## config.mk

```make
export PLATFORM = ihp-sg13g2
export DESIGN_NAME = pll_reset_sequencer
export DESIGN_NICKNAME = d
export VERILOG_FILES = /design/src/rtl/pll_reset_sequencer.sv
export SDC_FILE = /design/constraint.sdc
export NUM_CORES = 1
export LEC_CHECK = 0
export ABC_AREA = 1
export BUFFER_PORTS_ARGS = -buffer_cell sg13g2_buf_2
export CAP_MARGIN = 5
export CELL_PAD_IN_SITES_DETAIL_PLACEMENT = 0
export CELL_PAD_IN_SITES_GLOBAL_PLACEMENT = 2
export CORE_ASPECT_RATIO = 0.6
export CORE_MARGIN = 20
export CORE_UTILIZATION = 37
export CTS_CLUSTER_SIZE = 6
export DETAILED_ROUTE_END_ITERATION = 10
export GPL_ROUTABILITY_DRIVEN = 0
export GPL_TIMING_DRIVEN = 0
export PLACE_DENSITY_LB_ADDON = 0.1
export RECOVER_POWER = 100
export REMOVE_ABC_BUFFERS = 1
export SYNTH_ARGS = -nofsm -noshare
export SYNTH_HDL_FRONTEND = slang
export SYNTH_SLANG_ARGS = --single-unit
```

## constraint.sdc

```tcl
create_clock -name clk_16mhz -period 1.8 [get_ports clk_16mhz]
set_input_delay 0.09 -clock clk_16mhz [delete_from_list [all_inputs] [get_ports clk_16mhz]]
set_output_delay 0.09 -clock clk_16mhz [all_outputs]
set_load 0.02 [all_outputs]
```

## src/rtl/pll_reset_sequencer.sv

```systemverilog
// USB PLL power-up/recovery sequencer on the 16 MHz reference clock.
// Drives PLL RESETB, qualifies LOCK and gates the 48 MHz domain reset.
module pll_reset_sequencer #(
    parameter int RESET_CYCLES  = 16,
    parameter int LOCK_TIMEOUT  = 16384,
    parameter int STABLE_CYCLES = 1024,
    parameter int MAX_RETRIES   = 7,
    parameter int RETRY_W       = 4
) (
    input  logic               clk_16mhz,
    input  logic               reset_n,
    input  logic               locked,
    input  logic               soft_reset,
    output logic               pll_resetb,
    output logic               sys_reset_n,
    output logic               ready,
    output logic               fault,
    output logic [RETRY_W-1:0] retry_count,
    output logic [2:0]         state
);

    localparam int MAX_AB = (RESET_CYCLES > LOCK_TIMEOUT) ? RESET_CYCLES : LOCK_TIMEOUT;
    localparam int MAXV   = (MAX_AB > STABLE_CYCLES) ? MAX_AB : STABLE_CYCLES;
    localparam int CW     = $clog2(MAXV + 1);

    localparam logic [CW-1:0] RST_LAST = CW'(RESET_CYCLES - 1);
    localparam logic [CW-1:0] TO_LD    = CW'(LOCK_TIMEOUT - 1);
    localparam logic [CW-1:0] STB_LD   = CW'(STABLE_CYCLES - 1);
    localparam logic [RETRY_W-1:0] RETRY_MAX = {RETRY_W{1'b1}};
    localparam logic [RETRY_W-1:0] RETRY_LIM = RETRY_W'(MAX_RETRIES);

    typedef enum logic [2:0] {
        PLL_RST   = 3'd0,
        WAIT_LOCK = 3'd1,
        STABLE    = 3'd2,
        RUN       = 3'd3,
        FAULT     = 3'd4
    } state_t;

    state_t       st, nxt;
    logic [CW-1:0] cnt, cnt_nxt;
    logic         lock_m, lock_s;
    logic         fail;

    always_ff @(posedge clk_16mhz or negedge reset_n) begin
        if (!reset_n) begin
            lock_m <= 1'b0;
            lock_s <= 1'b0;
        end else begin
            lock_m <= locked;
            lock_s <= lock_m;
        end
    end

    // PLL_RST counts up from 0 so the reset value doubles as its reload;
    // WAIT_LOCK and STABLE count down to 0.
    always_comb begin
        nxt     = st;
        cnt_nxt = cnt;
        fail    = 1'b0;
        if (soft_reset && st != FAULT) begin
            nxt     = PLL_RST;
            cnt_nxt = '0;
        end else begin
            case (st)
                PLL_RST: begin
                    if (cnt == RST_LAST) begin
                        nxt     = WAIT_LOCK;
                        cnt_nxt = TO_LD;
                    end else begin
                        cnt_nxt = cnt + 1'b1;
                    end
                end
                WAIT_LOCK: begin
                    if (lock_s) begin
                        nxt     = STABLE;
                        cnt_nxt = STB_LD;
                    end else if (cnt == '0) begin
                        fail = 1'b1;
                    end else begin
                        cnt_nxt = cnt - 1'b1;
                    end
                end
                STABLE: begin
                    if (!lock_s) begin
                        nxt     = WAIT_LOCK;
                        cnt_nxt = TO_LD;
                    end else if (cnt == '0) begin
                        nxt = RUN;
                    end else begin
                        cnt_nxt = cnt - 1'b1;
                    end
                end
                RUN: begin
                    if (!lock_s) fail = 1'b1;
                end
                FAULT: begin
                    nxt = FAULT;
                end
                default: begin
                    nxt     = PLL_RST;
                    cnt_nxt = '0;
                end
            endcase
            if (fail) begin
                nxt     = (retry_count >= RETRY_LIM) ? FAULT : PLL_RST;
                cnt_nxt = '0;
            end
        end
    end

    // Outputs are decoded from the next state so they toggle with st.
    always_ff @(posedge clk_16mhz or negedge reset_n) begin
        if (!reset_n) begin
            st          <= PLL_RST;
            cnt         <= '0;
            retry_count <= '0;
            pll_resetb  <= 1'b0;
            sys_reset_n <= 1'b0;
            ready       <= 1'b0;
            fault       <= 1'b0;
        end else begin
            st          <= nxt;
            cnt         <= cnt_nxt;
            if (fail && retry_count != RETRY_MAX)
                retry_count <= retry_count + 1'b1;
            pll_resetb  <= (nxt == WAIT_LOCK) || (nxt == STABLE) || (nxt == RUN);
            sys_reset_n <= (nxt == RUN);
            ready       <= (nxt == RUN);
            fault       <= (nxt == FAULT);
        end
    end

    assign state = st;

endmodule

```

* Word level (Yosys, flattened, before mapping) *
Cells that the tools add are included.
Widths: inputs -> output; s select.

word-level totals
  register bits = 27
  bits of input ports = 4
  logic and storage cells = 52
  output and inout bits = 11

cells by class
  add/sub/neg operators = 3
  mux-type cells = 21
  reduce and logical (&&, ||, !) cells = 7
  $lt $le $gt $ge = 1
  equal/unequal tests = 12

operators by type and width
  kind                   number
  $mux 15                6
  $pmux 15 s4            1
  $mux 3                 7
  $add 15x1->15 const B  1
  $eq 15x4->1 const B    1
  $logic_not 15->1       1
  $pmux 3 s5             1
  $sub 15x1->15 const B  1
  $eq 3x2->1 const B     4
  $eq 3x1->1 const B     2
  $eq 3x3->1 const B     2
  $mux 1                 5
  $add 4x1->4 const B    1
  $ge 4x3->1 const B     1
  $ne 4x4->1 const B     1
  $logic_not 3->1        1
  $ne 3x1->1 const B     1
  $ne 3x3->1 const B     1
  $logic_and 1x1->1      2
  $logic_or 1x1->1       2
  $pmux 1 s2             1
  $reduce_or 2->1        1

* Depth between registers and ports, before layout *
Gate-level depths: netlist (run 1).

  depth in word-level cells = 10
  mapped depth = 14
  gate-level depth less buffers = 14

* Least setup slack after synthesis (run 1) *
OpenSTA, ideal clock, no wires.

  path kind = reg-to-reg
  start point = register cnt[4]
  end point = register retry_count[2]
  clock period less this slack = 1356 ps
  required time = 1675 ps
  slack = 444 ps
  setup time = 125 ps
  arrival time = 1231 ps
  cell stages (with the launch flop) = 10
  path buffers = 0
  cell sequence = dfrbpq_1 -> inv_1 -> nand4_1 -> nor2_2 -> nor2b_2 -> o21ai_1 -> nand3b_1 -> nor2_2 -> nand2_1 -> xnor2_1

on the way
  word-level cells in the longest chain between the ends = 7

RTL lines
  item                    line  source
  from (decl)             41    logic [CW-1:0] cnt, cnt_nxt;
  from (signal assigned)  124   cnt <= cnt_nxt;
  $logic_not 15->1        78    end else if (cnt == '0) begin
  $mux 1                  78
  $mux 1                  75    if (lock_s) begin
  $pmux 1 s2              65    case (st)
  $mux 1 (2 in a row)     61    if (soft_reset && st != FAULT) begin
  $logic_and 1x1->1       125   if (fail && retry_count != RETRY_MAX)
  to (signal assigned)    126   retry_count <= retry_count + 1'b1;
  to (decl)               18    output logic [RETRY_W-1:0] retry_count,

No other way between the ends. The select of a mux whose other input is x is not followed.
A chain may end at the register's enable or synchronous reset.

* Worst setup path after layout (run 1) *
  start point = register cnt[12]
  end point = register retry_count[2]

The elaborated chain is that of the path after synthesis.

==> results of run 1 <==
-- worst register-to-register path, stage by stage (launching register included) --
cell and delay, ns:
dfrbpq_1 0.21, inv_1 0.08, nand2_1 0.07, nor3_1 0.12, nand2_1 0.09, nor3_1 0.09, inv_1 0.09, nor2b_2 0.11
o21ai_1 0.13, buf_1 0.10, nand3b_1 0.15, nor2_2 0.09, nand2_1 0.07, xnor2_1 0.09
-- report_power, final --
part,internal [mW],switching [mW]
registers,0.768,0.00109
clock network,0.106,0.135
logic,0.00450,0.00981
total,0.879,0.146
-- cells in the final DEF, fill, tap and decap left out --
cell and instances:
a21oi_1 9, a22oi_1 1, and2_1 1, buf_1 27
buf_2 6, buf_4 6, dfrbpq_1 26, dlygate4sd3_1 1
inv_1 39, inv_2 3, nand2_1 58, nand2_2 3
nand2b_1 3, nand3_1 30, nand3b_1 1, nand4_1 3
nor2_1 14, nor2_2 3, nor2b_1 3, nor2b_2 2
nor3_1 6, nor3_2 4, nor4_1 2, nor4_2 1
o21ai_1 29, or2_1 1, xnor2_1 5
-- cell type report --
cell class | instances | area (sq um)
clock buffer | 5 | 72.6
inverter | 40 | 223
timing repair buffer | 35 | 281
multi-input combinational | 179 | 1590
fill | 533 | 4610
sequential | 26 | 1270
clock inverter | 2 | 10.9
-- logic make-up (layout without fill, tap and decap cells) --
logic type                Yosys count  after routing  synth area share (%)
AOI/OAI and AO/OA                  39             39                  11.3
and+or+nand+nor                   135            135                  36.7
buffers and inverters              45             82                  9.03
DFF                                26             26                  40.6
xor gates and xnor gates            5              5                  2.32
-- per-layer routing --
metal	up-vias	share of wire [%]
Metal1	907	-
Metal2	749	44
Metal3	4	56
Metal4	0	0.37
Metal5	-	0
-- sequential cells by signal (all words and copies together), names as in the netlist --
register	count
ready	1
lock_m	1
state	3
cnt	15
retry_count	4
lock_s	1
pll_resetb	1
-- timing repair --
item                                    CTS  global route
resized for setup                         3             5
endpoints found under the hold margin     1             0
hold buffers                              1             0
pin swaps                                 1             4
setup buffers                             1             7
endpoints found under the setup margin   13            16
-- stage by stage --
stage / setup slack (ns) / power, mW
2_1_floorplan: 0.188 / 0.782
6_report: 0.185 / 1.02
5_1_grt: -0.00318 / 1.06
3_5_place_dp: -0.171 / 0.794
3_3_place_gp: -0.348 / 0.792
4_1_cts: 0.0331 / 1.03
-- how the worst max path moves through the flow --
stage	from	endpoint	slack, ns
3_5_place_dp	state[0]	cnt[5]	-0.17
2_1_floorplan	state[2]	cnt[1]	0.19
3_3_place_gp	state[2]	pll_resetb	-0.35
6_report	cnt[12]	retry_count[2]	0.19
5_1_grt	cnt[0]	cnt[13]	-0.003
4_1_cts	state[0]	cnt[0]	0.03
==> results.toml, run 1 <==
[grt]
grtUsagemetal3_pct = 10.2
grt.busiest_layer = "Metal3"
grt_overflow = 0
grt_max_degree = 9
grt_pass1_wl_um = 10300
antenna_found_initial = 0
use_metal2_pct = 9.82
grt_pass1_vias = 1772
grt_use_metal4_pct = 0
grt.total_usage_pct = 5.03

[setup_path]
worst-path-stages = 13
crit_type = "register to register"
cp.arrival_ns = 1.70
crit_path_start_kind = "register"
cp_slowest_cell = "dfrbpq_1"
timing.rr.start = "cnt[12]"
path_cells = "inv_1 -> nand2_1 -> nor3_1 -> nand2_1 -> nor3_1 -> inv_1 -> nor2b_2 -> o21ai_1 -> buf_1 -> nand3b_1 -> nor2_2 -> nand2_1 -> xnor2_1"
r2r_slack_ns = 0.19
critPathBufInv = 3
crit_family = "simple AND/OR/NAND/NOR gates"
cp.required_ns = 1.88
worst_setup_path_end_kind = "register"
ff2ff_path_depth = 13
cpMostUsedCell = "nand2_1"
cpPeakStageDelay_ns = 0.21
r2r-end = "retry_count[2]"
critPathMaxFanout = 5

[timing]
setup_tns_ns = 0
period_minus_slack_ns = 1.61
worst_pin_slew_ns = 0.246
finalHoldViolations = 0
setup_viol = 0
max_freq_mhz = 619
period_share_pct = 89.7
skew_ns = 0.00449
slew-limit-headroom_pct = 90.2
fanout_violations = 0
whs_ns = 0.114
maxSlewViolCount = 0

[yosys]
avgSynthCellArea_sq_um = 12.5
ys_warn_count = 1
syn_inst = 250
ys_top_cells_by_area = "dfrbpq_1 (41%), nand2_1 (14%), nand3_1 (8.7%), o21ai_1 (8.4%), inv_1 (6.4%)"
synth_top_area_share_pct = 40.6
ys_ff_latch = 26
synth_most_common_cell = "nand2_1"
ys_seq_area_share_pct = 40.6
netlist_area_sq_um = 3130
synth_cell_types = 26
synth-main-ff-cell = "dfrbpq_1"
synth_common_cells = "nand2_1 (59), inv_1 (37), nand3_1 (30), o21ai_1 (29), dfrbpq_1 (26)"
synth_area_leader_cell = "dfrbpq_1"

[detailed_routing]
drt_wl_total_um = 6230
wl_metal2_um = 2740
drc = 0
vias = 1660
post_drt_wl_per_cell_um = 21.7
wl_metal4_um = 23
antenna_left = 0
route.metal3.wl_um = 3470
first_pass_iters = 4
drtIter0Drc = 43
routed_via_density = 5.78

[floorplan]
taps = 0
die_w_um = 159
num_io_pins = 15
die_h_um = 111
die-area_sq_um = 17700
num_rows = 18
core_sq_um = 8070
initial_core_util_pct = 38.8

[layout]
syn2layout_area_growth_pct = 10.3
final_net_count = 291
stdcell_count = 287
fin_util_pct = 42.8
fin_area_sq_um = 3460
drive_gt1_share_pct = 9.76
diodes = 0

[clock_network]
clk_pin_slew_ns = 0.05
cts_tree = "built"
cts_max_level = 2
cts_buffers = 5
cts_max_path_buffers = 2
clock_sinks = 26
clockRootBuffer = "buf_4"
insertion_delay_ns = 0.20

[power]
power_density_nw_per_um2 = 297
p_leak_nw = 297
irDropWorstVdd_v = 0.00285

[worst_hold_path]
hold_depth = 4
hold_end = "state[2]"
min_from = "soft_reset"
hp-class = "primary input to register"

[status]
status = "finished, final reports clean"

[job]
cap_violations = 0

[placement]
dpl-instance-area_sq_um = 3290
port_buffers = 14
dp.cells = 271
dp_hpwl_um = 4870
Power figures use the tool's default switching activity.
==> inputs of run 2 (changes only) <==
--- a/config.mk
+++ b/config.mk
@@ -17,7 +17,7 @@
 export DETAILED_ROUTE_END_ITERATION = 10
 export GPL_ROUTABILITY_DRIVEN = 0
 export GPL_TIMING_DRIVEN = 0
-export PLACE_DENSITY_LB_ADDON = 0.1
+export PLACE_DENSITY = 0.79
 export RECOVER_POWER = 100
 export REMOVE_ABC_BUFFERS = 1
 export SYNTH_ARGS = -nofsm -noshare
==> results.toml, run 2 (same netlist as run 1, synthesis figures left out) <==
[status]
status = "finished, final reports clean"

[detailed_routing]
vias = 1663
first_pass_iters = 4
antenna_left = 0
routed_via_density = 5.79
drt_wl_total_um = 6320
drc = 0
drtIter0Drc = 70
post_drt_wl_per_cell_um = 22.0

[layout]
fin_util_pct = 43.0
diodes = 0
final_cell_mix = "nand2_1 (59), inv_1 (38), nand3_1 (30), o21ai_1 (29)"
syn2layout_area_growth_pct = 10.6
final_net_count = 291
top_register = "cnt"
stdcell_count = 287
drive_gt1_share_pct = 9.76
final_common_cell = "nand2_1"
largest_register_ffs = 15

[grt]
grt_overflow = 0
grt.total_usage_pct = 5.14
antenna_found_initial = 0
grt_max_degree = 9
grt_pass1_wl_um = 10600
grt_pass1_vias = 1849

[setup_path]
ff2ff_path_depth = 12
critPathMaxFanout = 5
cp.arrival_ns = 1.72
timing.rr.start = "cnt[1]"
r2r-end = "retry_count[2]"
crit_path_start_kind = "register"
crit_type = "register to register"
cp.required_ns = 1.88
r2r_slack_ns = 0.15
worst_setup_path_end_kind = "register"

[clock_network]
cts_tree = "built"
cts_max_level = 2
clk_pin_slew_ns = 0.05
clockRootBuffer = "buf_4"
cts_max_path_buffers = 2
clock_sinks = 26
insertion_delay_ns = 0.19
cts_buffers = 5

[timing]
maxSlewViolCount = 0
fanout_violations = 0
finalHoldViolations = 0
period_share_pct = 91.4
slew-limit-headroom_pct = 90.6
setup_viol = 0
max_freq_mhz = 608
period_minus_slack_ns = 1.65
worst_slack_ns = 0.155
skew_ns = 0.00362
worst_pin_slew_ns = 0.236
whs_ns = 0.113

[floorplan]
die_h_um = 111
core_sq_um = 8070
die-area_sq_um = 17700
taps = 0
num_io_pins = 15
num_rows = 18
initial_core_util_pct = 38.8
die_w_um = 159

[power]
p_leak_nw = 298
irDropWorstVdd_v = 0.00734
power_density_nw_per_um2 = 294
total_power_mw = 1.02

[placement]
port_buffers = 14
dp_hpwl_um = 4910
pre_cts_ws_ns = -0.0280
dp.cells = 273

[job]
cap_violations = 0

[worst_hold_path]
min_from = "soft_reset"
hold_end = "state[2]"
hold_depth = 4
hp-class = "primary input to register"
run 2: how the worst max path moves through the flow:
stage | start | endpoint | slack [ns] | cells after the start
after floorplan | state[2] | cnt[1] | 0.19 | 7
after detailed placement | cnt[4] | cnt[3] | -0.03 | 10
after CTS | cnt[12] | cnt[2] | 0.02 | 13
final | cnt[1] | retry_count[2] | 0.15 | 12
after global routing | cnt[1] | retry_count[2] | -0.02 | 12
after global placement | state[2] | pll_resetb | -0.31 | 7
run 2: cell type report:
type                            count  area (sq um)
Fill cell                         520          4600
Multi-Input combinational cell    179          1590
Sequential cell                    26          1270
Timing Repair Buffer               35           288
Inverter                           40           225
Clock buffer                        5          72.6
Clock inverter                      2          10.9
run 2: critical path, stage by stage (launching register included):
cell and delay (ns):
dfrbpq_1 0.20, nor2_1 0.12, nand2_1 0.08, inv_2 0.06, nand2_2 0.11, nor2_2 0.13, nor2b_2 0.18, o21ai_1 0.11
buf_1 0.11, nand3b_1 0.16, nor2_2 0.10, nand2_1 0.07, xnor2_1 0.09
run 2: routing by layer:
layer | track usage, % | share of wire [%] | vias to the layer above | wire, um
Metal3 | 10.3 | 56 | 12 | 3520
Metal2 | 10.1 | 43 | 750 | 2740
Metal4 | 0 | 0.82 | 0 | 52
Metal1 | - | - | 901 | -
Metal5 | 0 | 0 | - | 0
run 2: repair_timing:
item	in CTS	in global routing
hold buffers	1	0
setup buffers	1	5
pin swaps	1	2
gates resized for setup	0	8
setup endpoints to repair	8	17
hold endpoints to repair	1	0
run 2: power by group:
group          total (mW)  switching [mW]  internal, mW
clock network       0.235           0.129         0.106
logic              0.0140         0.00951       0.00449
registers           0.769         0.00118         0.768
run 2: stage by stage:
step / area (sq um) / setup TNS (ns)
after global routing: 3470 / -0.0197
after global placement: 3200 / -4.40
after floorplan: 3070 / 0
after detailed placement: 3300 / -0.150
after CTS: 3410 / 0
final: 3470 / 0
==> inputs of run 3 (changes only) <==
==> constraint.sdc (replaced) <==
create_clock -name clk_16mhz -period 1.7 [get_ports clk_16mhz]
set_input_delay 0.085 -clock clk_16mhz [delete_from_list [all_inputs] [get_ports clk_16mhz]]
set_output_delay 0.085 -clock clk_16mhz [all_outputs]
set_load 0.02 [all_outputs]
==> results.toml, run 3 (same netlist as run 1, synthesis figures left out) <==
[status]
status = "finished, final reports clean"

[setup_path]
crit_type = "register to register"
cp.required_ns = 1.78
critPathBufInv = 3
ff2ff_path_depth = 13
cpPeakStageDelay_ns = 0.22
worst_setup_path_end_kind = "register"
crit_path_start_kind = "register"
cp_slowest_cell = "dfrbpq_1"
path_cells = "inv_2 -> nand2_1 -> nor3_1 -> nand2_1 -> nor3_2 -> inv_2 -> nor2b_2 -> o21ai_1 -> buf_1 -> nand3b_1 -> nor2_2 -> nand2_1 -> xnor2_1"
critPathMaxFanout = 5
cpMostUsedCell = "nand2_1"
worst-path-stages = 13
cp.arrival_ns = 1.67
crit_family = "simple AND/OR/NAND/NOR gates"

[layout]
syn2layout_area_growth_pct = 13.8
final_common_cell = "nand2_1"
diodes = 0
largest_register_ffs = 15
final_cell_mix = "nand2_1 (59), buf_1 (37), inv_1 (36), nand3_1 (30), o21ai_1 (29)"
final_net_count = 303
top_register = "cnt"
fin_area_sq_um = 3570
drive_gt1_share_pct = 11.4

[placement]
dpl-instance-area_sq_um = 3300
pre_cts_ws_ns = -0.128
dp_hpwl_um = 4910
port_buffers = 14

[floorplan]
num_io_pins = 15
initial_core_util_pct = 38.8
core_sq_um = 8070
num_rows = 18
taps = 0
die_h_um = 111
die_w_um = 159
die-area_sq_um = 17700

[timing]
slew-limit-headroom_pct = 90.3
fanout_violations = 0
period_minus_slack_ns = 1.59
setup_tns_ns = 0
skew_ns = 0.00564
finalHoldViolations = 0
rsz0062_at_grt = "yes"
worst_slack_ns = 0.108
maxSlewViolCount = 0
max_freq_mhz = 628
period_share_pct = 93.6
setup_viol = 0
whs_ns = 0.105
worst_pin_slew_ns = 0.243

[grt]
antenna_found_initial = 0
grt_pass1_wl_um = 10600
grt.total_usage_pct = 5.16
grt_pass1_vias = 1848
grt_max_degree = 9
grt_overflow = 0

[detailed_routing]
antenna_left = 0
drtIter0Drc = 103
routed_via_density = 5.77
first_pass_iters = 4
post_drt_wl_per_cell_um = 21.6
drc = 0
drt_wl_total_um = 6450
vias = 1726

[clock_network]
cts_max_path_buffers = 2
cts_max_level = 2
clk_pin_slew_ns = 0.05
cts_buffers = 5
insertion_delay_ns = 0.20
cts_tree = "built"
clock_sinks = 26
clockRootBuffer = "buf_4"

[worst_hold_path]
hold_depth = 4
hp-class = "primary input to register"

[power]
power_density_nw_per_um2 = 303
irDropWorstVdd_v = 0.00674
p_leak_nw = 291
total_power_mw = 1.08

[job]
cap_violations = 0
[run 3: cell count changes in the layout (fill, tap and decap cells not counted)]
cell / change
dfrbpq_1: -2
inv_1: -2
inv_2: +2
buf_1: +11
buf_2: +1
nor2b_1: -1
dfrbpq_2: +2
nor2b_2: +1
[run 3: report_power, final]
part           total (mW)  switching [mW]  internal, mW
Combinational      0.0150          0.0102       0.00476
Sequential          0.815         0.00122         0.813
Clock               0.251           0.139         0.113
Total                1.08           0.150         0.931
[run 3: layout make-up]
| type | count | area (sq um) |
|---|---|---|
| clock buffer | 5 | 72.6 |
| timing repair buffer | 47 | 377 |
| clock inverter | 2 | 10.9 |
| inverter | 40 | 229 |
| multi-input combinational | 179 | 1600 |
| sequential | 26 | 1280 |
| fill | 522 | 4500 |
[run 3: through the flow]
| step | util (%) | cells |
|---|---|---|
| 2_1_floorplan | - | 245 |
| 3_3_place_gp | 39.7 | 259 |
| 3_5_place_dp | 40.9 | 273 |
| 4_1_cts | 42.4 | 282 |
| 5_1_grt | 44.2 | 299 |
| 6_report | 44.2 | 299 |
[run 3: path summary, 6_finish.rpt]
check	start	endpoint	slack, ns
max in group asynchronous	reset_n	state[1]	0.89
max reg2reg	cnt[12]	retry_count[2]	0.11
min in group asynchronous	reset_n	retry_count[2]	0.25
min reg2reg	lock_m	lock_s	0.20
min	soft_reset	state[2]	0.10
max	cnt[12]	retry_count[2]	0.11
[run 3: metal layers]
metal | up-vias | routed length [um] | GRT usage [%]
Metal2 | 782 | 2870 | 10.1
Metal1 | 928 | - | -
Metal3 | 16 | 3550 | 10.4
Metal5 | - | 0 | 0
Metal4 | 0 | 36 | 0
[run 3: worst min-delay path: cells and delay by family]
family / cells / cell delay, ns
AOI/OAI and AO/OA: 2 / 0.10
buffers and inverters: 2 / 0.09
[run 3: repair_timing]
action | 4_1_cts | 5_1_grt
hold buffers | 1 | 0
endpoints found under the hold margin | 1 | 0
resized for setup | 3 | 11
setup buffers | 1 | 17
setup endpoints to repair | 13 | 21
pin swaps | 1 | 10
